`src/rtl/wb_arbiter.sv`:
```
// wb_arbiter
//   Round-robin arbiter for the single register-file writeback port shared
//   by the execution-unit controllers (ALU, mul/div, load/store, CSR).
//   Each unit pulls its active-low request low together with the destination
//   register it is about to write. One winner per cycle is acknowledged
//   combinationally. The winner is then registered as a one-hot writeback-mux
//   select for the following cycle, in which the granted unit drives the data.
//
// Parameters
//   REQ      number of requesting execution units (2..8)
//   RF_ADDR  register-file index width
//   CNT      statistics counter width (present only with WB_ARB_STATS_EN)
//
// Ports
//   clk          clock
//   reset_       asynchronous reset, active-low
//   flush_       pipeline flush, active-low; suppresses all grants
//   req_         per-unit writeback request, active-low
//   pre_rd       per-unit pending destination register, slice i = [i*RF_ADDR +: RF_ADDR]
//   ack_         per-unit grant, active-low, same cycle as the request
//   grant_       active-low, low when any ack_ bit is low
//   grant_rd     destination register of the current winner, 0 when idle
//   wb_sel       registered one-hot select of the unit writing back this cycle
//   wb_valid_    registered, active-low, low when wb_sel is non-zero
//   rr_ptr       current round-robin priority index
//   grant_cnt    (WB_ARB_STATS_EN) per-unit saturating grant counters
//   conflict_cnt (WB_ARB_STATS_EN) saturating count of cycles with 2+ requesters
//
// Optional feature macro: WB_ARB_STATS_EN adds the statistics counters.
// Arbitration behaves identically with or without it.

module wb_arbiter #(
  parameter int REQ     = 4,
  parameter int RF_ADDR = 5
`ifdef WB_ARB_STATS_EN
  ,
  parameter int CNT     = 32
`endif
) (
  input  logic                     clk,
  input  logic                     reset_,
  input  logic                     flush_,
  input  logic [REQ-1:0]           req_,
  input  logic [REQ*RF_ADDR-1:0]   pre_rd,
  output logic [REQ-1:0]           ack_,
  output logic                     grant_,
  output logic [RF_ADDR-1:0]       grant_rd,
  output logic [REQ-1:0]           wb_sel,
  output logic                     wb_valid_,
  output logic [$clog2(REQ)-1:0]   rr_ptr
`ifdef WB_ARB_STATS_EN
  ,
  output logic [REQ*CNT-1:0]       grant_cnt,
  output logic [CNT-1:0]           conflict_cnt
`endif
);

  localparam int PTR_W = $clog2(REQ);

  logic [REQ-1:0]   grant_vec;
  logic             found;
  logic [PTR_W-1:0] winner;
  logic [PTR_W-1:0] next_ptr;
  logic [PTR_W:0]   scan_sum;
  logic [PTR_W-1:0] scan_idx;

  // Round-robin search: walk the units starting at rr_ptr and wrapping
  // modulo REQ; the first low request wins. The sum is kept one bit wider
  // than the pointer so the wrap also works when REQ is not a power of two.
  // Reset and flush both gate the search, so no ack_ can leak out while the
  // arbiter is being cleared.
  always_comb begin
    found    = 1'b0;
    winner   = '0;
    scan_sum = '0;
    scan_idx = '0;
    if (reset_ && flush_) begin
      for (int k = 0; k < REQ; k++) begin
        scan_sum = {1'b0, rr_ptr} + (PTR_W+1)'(k);
        if (scan_sum >= (PTR_W+1)'(REQ))
          scan_sum = scan_sum - (PTR_W+1)'(REQ);
        scan_idx = scan_sum[PTR_W-1:0];
        if (!found && !req_[scan_idx]) begin
          found  = 1'b1;
          winner = scan_idx;
        end
      end
    end
  end

  // Decode the winner into the one-hot grant vector and pick out its pending
  // destination register for early bypass and wakeup. Both stay zero when
  // there is no winner.
  always_comb begin
    grant_vec = '0;
    grant_rd  = '0;
    if (found)
      grant_vec[winner] = 1'b1;
    for (int i = 0; i < REQ; i++) begin
      if (grant_vec[i])
        grant_rd = pre_rd[i*RF_ADDR +: RF_ADDR];
    end
  end

  assign ack_     = ~grant_vec;
  assign grant_   = ~found;
  assign next_ptr = (winner == PTR_W'(REQ-1)) ? '0 : winner + 1'b1;

  // Priority pointer and writeback select. The pointer moves just past the
  // winner so that unit becomes lowest priority next cycle. A cycle with no
  // grant (idle or flushed) leaves the pointer alone and clears the select.
  always_ff @(posedge clk or negedge reset_) begin
    if (!reset_) begin
      rr_ptr    <= '0;
      wb_sel    <= '0;
      wb_valid_ <= 1'b1;
    end else begin
      wb_sel    <= grant_vec;
      wb_valid_ <= ~found;
      if (found)
        rr_ptr <= next_ptr;
    end
  end

`ifdef WB_ARB_STATS_EN
  logic multi_req;

  assign multi_req = flush_ && ($countones(~req_) >= 2);

  // Saturating statistics counters. They are cleared only by reset, so a
  // flush does not lose the history collected so far.
  always_ff @(posedge clk or negedge reset_) begin
    if (!reset_) begin
      grant_cnt    <= '0;
      conflict_cnt <= '0;
    end else begin
      for (int i = 0; i < REQ; i++) begin
        if (grant_vec[i] && (grant_cnt[i*CNT +: CNT] != {CNT{1'b1}}))
          grant_cnt[i*CNT +: CNT] <= grant_cnt[i*CNT +: CNT] + 1'b1;
      end
      if (multi_req && (conflict_cnt != {CNT{1'b1}}))
        conflict_cnt <= conflict_cnt + 1'b1;
    end
  end
`endif

endmodule

```
`config.mk`:
```
export PLATFORM = asap7
export DESIGN_NAME = wb_arbiter
export DESIGN_NICKNAME = d
export VERILOG_FILES = /design/src/rtl/wb_arbiter.sv
export SDC_FILE = /design/constraint.sdc
export NUM_CORES = 1
export LEC_CHECK = 0
export ABC_AREA = 1
export BUFFER_PORTS_ARGS = -buffer_cell BUFx4_ASAP7_75t_R
export CORE_MARGIN = 1
export CORE_UTILIZATION = 30
export CORNER = BC
export DETAILED_ROUTE_END_ITERATION = 8
export PLACE_DENSITY = 0.51
export SETUP_SLACK_MARGIN = 20.0
export SLEW_MARGIN = 40
export SYNTH_ARGS = -nofsm -noshare
export SYNTH_HDL_FRONTEND = slang
export SYNTH_SLANG_ARGS = --single-unit
export TNS_END_PERCENT = 20
```
`constraint.sdc`:
```
# times in ps, capacitances in fF
create_clock -name clk -period 790 [get_ports clk]
set_clock_uncertainty 5 [all_clocks]
set_input_delay 118.5 -clock clk [delete_from_list [all_inputs] [get_ports clk]]
set_output_delay 118.5 -clock clk [all_outputs]
set_load 2 [all_outputs]
```
Yosys cells after proc, flatten, opt, wreduce, memory -nomap -nowiden

Index checks and enable logic that the tools add are counted.

Logic and storage cells: 72
Input bits: 27
Bits in registers: 7
Output and inout bits: 17

Add/subtract/negate cells: 8
Order comparisons: 10
Eq/ne operators: 1
Reduce and logical (&&, ||, !) cells: 11
Bitwise gates (word level): 2
Mux-type cells: 37

Operator list:

| operator                                                                             | count |
|---|---|
| 2-bit 2-to-1 mux                                                                     | 14 |
| 5-bit 2-to-1 mux                                                                     | 4 |
| 2-bit by 3-bit < comparator with 1-bit output (second input constant)                | 5 |
| 1-bit 2-to-1 mux                                                                     | 13 |
| 3-bit greater-or-equal comparator (second input constant)                            | 3 |
| 1-bit binary-select mux with 2-bit select                                            | 4 |
| 2-bit by 1-bit subtractor with 2-bit output (second input constant)                  | 4 |
| 2-bit by 2-bit adder with 3-bit output (second input constant)                       | 2 |
| 1-bit zero test                                                                      | 6 |
| 1-bit logical AND                                                                    | 5 |
| 4-bit 2-to-1 mux                                                                     | 1 |
| 4-bit inverter                                                                       | 1 |
| 2-bit by 1-bit adder with 3-bit output (second input constant)                       | 1 |
| 2-bit by 3-bit greater-or-equal comparator with 1-bit output (second input constant) | 1 |
| 2-bit by 1-bit adder with 2-bit output (second input constant)                       | 1 |
| 1-bit demux with 2-bit select                                                        | 1 |
| 2-bit equality test (second input constant)                                          | 1 |
| 2-bit by 1-bit greater-or-equal comparator with 1-bit output (second input constant) | 1 |
| 1-bit inverter                                                                       | 1 |

Depth between registers and ports, before layout

Gate-level depths: netlist of run 1.

Word-level depth: 28
Depth in mapped cells: 13
Depth with buffers taken out: 12

Least setup slack after synthesis of run 1

No wires, ideal clock.

Path kind: in2out
Start point: input port req_[0]
End point: output port grant_rd[0]
Path buffers: 0
Required time: 666.5 ps
Slack: 379.6 ps
Arrival: 286.9 ps
Stages on the path: 11
Path through: NAND2x1 -> INVx1 -> NOR2x1 -> NOR2x1 -> OAI21x1 -> OAI21x1 -> AOI21x1 -> NAND2x2 -> NOR2x1 -> NOR2x1 -> NAND2x2

Word-level cells in the longest chain between the ends: 25
Elaborated cells between the ends (all ways): 40
Classes of those cells: 2 x order compare; 28 x mux; 10 x reduce/logical

RTL lines:

| what                                                                                                                                                | line | text |
|---|---|---|
| start: declaration                                                                                                                                  | 43   | `input logic [REQ-1:0] req_,` |
| 1-bit binary-select mux with 2-bit select                                                                                                           | 83   | `if (!found && !req_[scan_idx]) begin` |
| 1-bit 2-to-1 mux (implied by the code)                                                                                                              | 83   |  |
| 1-bit 2-to-1 mux                                                                                                                                    | 83   |  |
| 1-bit 2-to-1 mux                                                                                                                                    | 77   | `if (reset_ && flush_) begin` |
| 1-bit zero test                                                                                                                                     | 83   |  |
| 1-bit logical AND                                                                                                                                   | 83   |  |
| 1-bit 2-to-1 mux                                                                                                                                    | 83   |  |
| 1-bit 2-to-1 mux                                                                                                                                    | 77   |  |
| (+7 left out)                                                                                                                                       | n/a  |  |
| 2-bit 2-to-1 mux                                                                                                                                    | 77   |  |
| 2-bit by 3-bit < comparator with 1-bit output (implied by the code) or 2-bit by 1-bit greater-or-equal comparator with 1-bit output (tied branches) | 98   | `grant_vec[winner] = 1'b1;` |
| 1-bit logical AND (implied by the code)                                                                                                             | 98   |  |
| 1-bit 2-to-1 mux (implied by the code)                                                                                                              | 98   |  |
| 1-bit demux with 2-bit select                                                                                                                       | 98   |  |
| 4-bit 2-to-1 mux *                                                                                                                                  | 97   | `if (found)` |
| 5-bit 2-to-1 mux (3 in series)                                                                                                                      | 100  | `if (grant_vec[i])` |
| 5-bit 2-to-1 mux *                                                                                                                                  | 100  |  |
| end: declaration                                                                                                                                    | 47   | `output logic [RF_ADDR-1:0] grant_rd,` |

Mark *: on every way between the ends. The rest lies on a longest branch, timed or not. The select of a mux whose other input is x is not followed.

Worst setup path after layout of run 1

Start point: register rr_ptr[0]
End point: output port grant_rd[4]

Word-level cells in the longest chain between the ends: 28
Elaborated cells between the ends (all ways): 59
Classes of those cells: 7 x add/sub; 6 x order compare; 36 x mux; 10 x reduce/logical

RTL lines:

| what                                                                            | line | text |
|---|---|---|
| start: declaration                                                              | 50   | `output logic [$clog2(REQ)-1:0] rr_ptr` |
| start signal: assignment                                                        | 121  | `rr_ptr <= next_ptr;` |
| branches (longest 23 deep; another with 2-bit by 1-bit adder with 3-bit output) | n/a  |  |
| 4-bit 2-to-1 mux *                                                              | 97   |  |
| 5-bit 2-to-1 mux (3 in series)                                                  | 100  |  |
| 5-bit 2-to-1 mux *                                                              | 100  |  |

Mark *: on every way between the ends. The select of a mux whose other input is x is not followed.

==> flow_summary.ini, run 1 <==
[power]
max-vdd-ir-drop_uv = 1200
power_density_nw_per_um2 = 8420
power_uw = 193
leakage_nw = 13.1

[grt]
grt_overflow_total = 0
grt_start_max_net_pins = 14
track_usage = 0.0489
grt_pass1_wl_um = 570
grt_pass1_vias = 1289

[cells_and_area]
layout.nets = 236
layout-drive-gt1-share = 0.337
final_area_sq_um = 22.9
area_growth_pct = 35.5
antenna_cells = 0
fin_util = 0.422
fillers = 311

[sta]
period_minus_slack_ps = 500
slew_violations = 0
relSlewSlack = 0.594
finalSetupViolations = 0
tightest_slew_ps = 130
hold_viol_final = 0
setup-tns-final_ps = 0
clock.fmax_mhz = 2000
min_period_over_period = 0.633
rsz0062_at_grt = no

[clocking]
clock-root-buffer = BUFx2
cts_tree = built
cts.clk_slew.worst_paths_ps = 10
cts_made_buffers = 3
cts_setup_buffers = 0
cts_sinks = 7
cts_resized = 0
clk_path_buf_depth = 2
htreeDepth = 1
hold_buffers = 0
insertion_delay_ps = 27

[worst_setup_path]
critPathMaxStageDelay_ps = 94
r2r_slack_ps = 438
reg2reg_from = rr_ptr[0]
regToRegEndpoint = rr_ptr[1]
worstPathMaxFanout = 13
end_kind = output pin
start_kind = flop
crit_required_ps = 667
r2r_cells = 11
crit_arrival_ps = 376
path_cells = INVx3 -> NAND2x1 -> AOI21x1 -> NOR2x1 -> INVx1 -> NAND2x1 -> OAI21x1 -> OAI21x1 -> NOR3x1 -> NOR2x1 -> NAND2x2 -> BUFx4
critPathTopFamily = simple AND/OR/NAND/NOR gates
slowest_stage = DFFASRHQNx1
crit_buf_inv = 3
worstSetupPathType = flop to output pin

[synth]
synth_seq_cells = 7
synth_top_cell_area_share = 0.160
syn-cell-area_sq_um = 16.9
syn-instance-count = 159
ys_top_cells_by_area = NOR2x1 (16%), DFFASRHQNx1 (16%), NAND2x1 (13%)
yosysUniqueCellTypes = 20
yosys_warnings = 1
syn_avg_cell_area_sq_um = 0.106
ys_seq_area_frac = 0.157
synth_top_area_cell = NOR2x1

[place]
dp_hpwl_um = 300
place_area_sq_um = 22.6
port_buffers = 43
gp_congestion = 0.517

[drt]
wl_m2_um = 129
wl_um = 331
routedWlPerCell_um = 1.26
drtIter0Drc = 3
wl_m3_um = 151
viasPerCell = 4.87
drcViolationCount = 0
firstDrtPassIters = 3
ant_nets = 0
m4WireLength_um = 37
vias = 1275

[floorplanning]
num_io_pins = 44
initial_core_util = 0.311
die_h_um = 9.51
dieArea_sq_um = 90.3
die_width_um = 9.51
rows = 27
design.core.area_sq_um = 54.3

[min_path]
min_path_cells = 1
min_to = rr_ptr[1]
hp-start = rr_ptr[1]
hp-class = flop to flop

[run]
max-cap-violations = 0

[status]
run_status = finished clean
==> cell usage in the layout (no fill, tap or decap), types with 5 or more instances in the layout <==
master,synthesis,layout
BUFx4,0,43
INVx1,32,32
NOR2x1,31,31
NAND2x1,25,25
OAI21x1,12,12
NOR3x1,10,10
NAND2x2,9,9
AOI21x1,7,7
DFFASRHQNx1,7,7
TIEHIx1,1,7
AND3x1,6,6
NOR2x2,5,5
==> synthesized netlist by cell type <==
cell type	n
INVx1	32
NOR3x1	10
NOR2x2	5
DFFASRHQNx1	7
NAND2x1	25
INVx6	1
BUFx2	1
BUFx6f	3
XOR2x2	1
AOI211x1	1
AOI21x1	7
INVx3	2
AND2x4	1
AND3x1	6
TIEHIx1	1
OAI21x1	12
AND2x2	1
NAND2x2	9
NOR2x1	31
INVx2	3
==> power breakdown <==
group | internal (mW) | total (mW) | switching [mW] | leakage, nW
clock network | 0.00665 | 0.0113 | 0.00466 | 0.174
registers | 0.0164 | 0.0256 | 0.00924 | 0.776
logic | 0.0591 | 0.156 | 0.0969 | 12.2
total | 0.0821 | 0.193 | 0.111 | 13.1
==> final cells by class <==
| cell class | count | area (sq um) | share of cell area |
|---|---|---|---|
| Clock buffer | 4 | 0.292 | 0.0127 |
| Inverter | 38 | 1.84 | 0.0802 |
| Multi-Input combinational cell | 109 | 11.9 | 0.518 |
| Sequential cell | 7 | 2.65 | 0.116 |
| Tap cell | 54 | 1.57 | 0.0687 |
| Tie cell | 7 | 0.306 | 0.0134 |
| Timing Repair Buffer | 43 | 4.39 | 0.192 |
==> how the worst max path moves through the flow <==
stage                         start  cells past startpoint          end  slack, ps
after floorplan             req_[0]                     11  grant_rd[0]        380
after global placement      req_[3]                     13  grant_rd[4]        308
after detailed placement    req_[3]                     12      ack_[2]        305
after CTS                 rr_ptr[0]                     12  grant_rd[4]        287
after global routing      rr_ptr[0]                     11      ack_[2]        272
final                     rr_ptr[0]                     12  grant_rd[4]        290
==> layer usage <==
| layer | global-route usage | vias up | part of all wire |
|---|---|---|---|
| M7 | 0 | - | 0 |
| M6 | 0 | 0 | 0 |
| M5 | 0.0144 | 0 | 0.036 |
| M4 | 0.0335 | 14 | 0.11 |
| M3 | 0.0933 | 57 | 0.46 |
| M2 | 0.0985 | 643 | 0.39 |
| M1 | - | 561 | - |
==> per-stage QoR <==
step / worst slack [ps] / hold slack, ps / cells
after global placement: 308 / 58.2 / 258
after floorplan: 380 / 45.4 / 165
after detailed placement: 305 / 58.3 / 258
after CTS: 287 / 58.4 / 262
after global routing: 272 / 60.2 / 262
final: 290 / 57.7 / 262
==> kinds of logic (layout without fill, tap and decap cells) <==
group,Yosys count,count (layout),share of synthesized area
AO/OA/AOI/OAI,20,20,0.142
other,1,7,0.00259
XOR/XNOR,1,1,0.00949
flip-flops,7,7,0.157
AND/OR/NAND/NOR,88,88,0.550
buffers and inverters,42,85,0.139
==> state kept, by name (all words and copies together), names as in the netlist <==
register	cells
wb_sel	4
rr_ptr	2
wb_valid_	1
Note: power is estimated with default switching activity, not from simulation.
==> run 2, diff against run 1 <==
==> constraint.sdc (replaced) <==
# times in ps, capacitances in fF
create_clock -name clk -period 470 [get_ports clk]
set_clock_uncertainty 5 [all_clocks]
set_input_delay 70.5 -clock clk [delete_from_list [all_inputs] [get_ports clk]]
set_output_delay 70.5 -clock clk [all_outputs]
set_load 2 [all_outputs]
==> flow_summary.ini, run 2 (same netlist as run 1, synthesis figures left out) <==
[status]
run_status = finished clean

[clocking]
clk_path_buf_depth = 2
cts_sinks = 7
clock-root-buffer = BUFx2
hold_buffers = 0
cts_resized = 0
insertion_delay_ps = 27
cts_made_buffers = 3
htreeDepth = 1
cts_setup_buffers = 0
cts_tree = built
cts.clk_slew.worst_paths_ps = 11

[worst_setup_path]
worstPathMaxFanout = 13
worstSetupPathType = flop to output pin
end_kind = output pin
start_kind = flop
crit_arrival_ps = 357
crit_required_ps = 395

[floorplanning]
die_width_um = 9.51
dieArea_sq_um = 90.3
die_h_um = 9.51
initial_core_util = 0.311
num_io_pins = 44
rows = 27
design.core.area_sq_um = 54.3

[power]
p_sw_uw = 188
leakage_nw = 13.2
switching_share = 0.575
max-vdd-ir-drop_uv = 2080
comb_power_share = 0.814
p_int_uw = 139
power_density_nw_per_um2 = 14200
pwr-share-clk = 0.059
seqPwrFrac = 0.127

[drt]
vias = 1290
viasPerCell = 4.90
routedWlPerCell_um = 1.30
drcViolationCount = 0
wl_um = 342
ant_nets = 0
firstDrtPassIters = 2
drtIter0Drc = 5

[cells_and_area]
area_growth_pct = 36.1
fillers = 319
largest_reg_flops = 4
final_common_cell = BUFx4
layout-drive-gt1-share = 0.340
final_cell_mix = BUFx4 (43), INVx1 (32), NOR2x1 (31), NAND2x1 (25), OAI21x1 (12)
reg.largest.list = wb_sel: 4 flops, rr_ptr: 2 flops, wb_valid_: 1 flops
layout.nets = 237
antenna_cells = 0
stdcell_count = 263
largest_register = wb_sel

[grt]
grt_pass1_vias = 1334
grt_start_max_net_pins = 14
track_usage = 0.0501
grt_overflow_total = 0
grt_pass1_wl_um = 585

[sta]
rsz0062_at_grt = no
fin_ws_ps = 37.1
relSlewSlack = 0.591
hold_viol_final = 0
slew_violations = 0
finalSetupViolations = 0
tightest_slew_ps = 131
min_period_over_period = 0.921
period_minus_slack_ps = 433
hold_ws_ps = 36.1
clock.fmax_mhz = 2310
setup-tns-final_ps = 0

[place]
dp_slack_ps = 63.6
port_buffers = 43
dp_hpwl_um = 311
place_inst = 259
gp_congestion = 0.546

[min_path]
hp-class = primary input to asynchronous set/reset pin

[run]
max-cap-violations = 0
## run 2: layout make-up
type                            count  area [sq um]  share of cell area
Inverter                           38          1.84              0.0799
Timing Repair Buffer               44          4.48               0.195
Tie cell                            7         0.306              0.0133
Sequential cell                     7          2.65               0.115
Clock buffer                        4         0.292              0.0127
Multi-Input combinational cell    109          11.9               0.516
Tap cell                           54          1.57              0.0685
## run 2: per-stage QoR
step	util	power, mW	cell area [sq um]
floorplan	-	0.261	17.2
global placement	0.418	0.309	22.7
detailed placement	0.418	0.310	22.7
CTS	0.423	0.330	23.0
global route	0.423	0.341	23.0
finish	0.423	0.326	23.0
## run 2: worst max-delay path, stage by stage (launching register included)
cell and delay [ps]:
DFFASRHQNx1 81, INVx3 24, NAND2x1 23, AOI21x1 10
NOR2x1 18, INVx1 13, NAND2x1 11, OAI21x1 15
OAI21x1 59, NOR3x1 23, NOR2x1 16, NAND2x2 6
BUFx4 19
## run 2: power by group through the flow
stage	clock [mW]	combinational (mW)	sequential, mW
finish	0.0193	0.266	0.0414
global route	0.0205	0.278	0.0420
CTS	0.0195	0.269	0.0417
detailed placement	0	0.268	0.0421
global placement	0	0.267	0.0417
floorplan	0	0.229	0.0318
## run 2: path summary, 6_finish.rpt
check                      startpoint           to  slack (ps)  cells after the start
hold reg to reg             rr_ptr[1]    rr_ptr[1]          59                      1
min in group clk            rr_ptr[1]    rr_ptr[1]          59                      1
max in group asynchronous      reset_    wb_valid_         405                      1
setup reg to reg            rr_ptr[0]    rr_ptr[1]         135                     11
setup / recovery            rr_ptr[0]  grant_rd[1]          37                     12
hold / removal                 reset_    wb_sel[0]          36                      1
## run 2: per-layer routing
layer | vias to the layer above | routed length (um) | global-route usage
M3 | 58 | 164 | 0.102
M5 | 0 | 10 | 0.0130
M7 | - | 0 | 0
M6 | 0 | 0 | 0
M1 | 563 | - | -
M2 | 655 | 131 | 0.0971
M4 | 14 | 35 | 0.0317
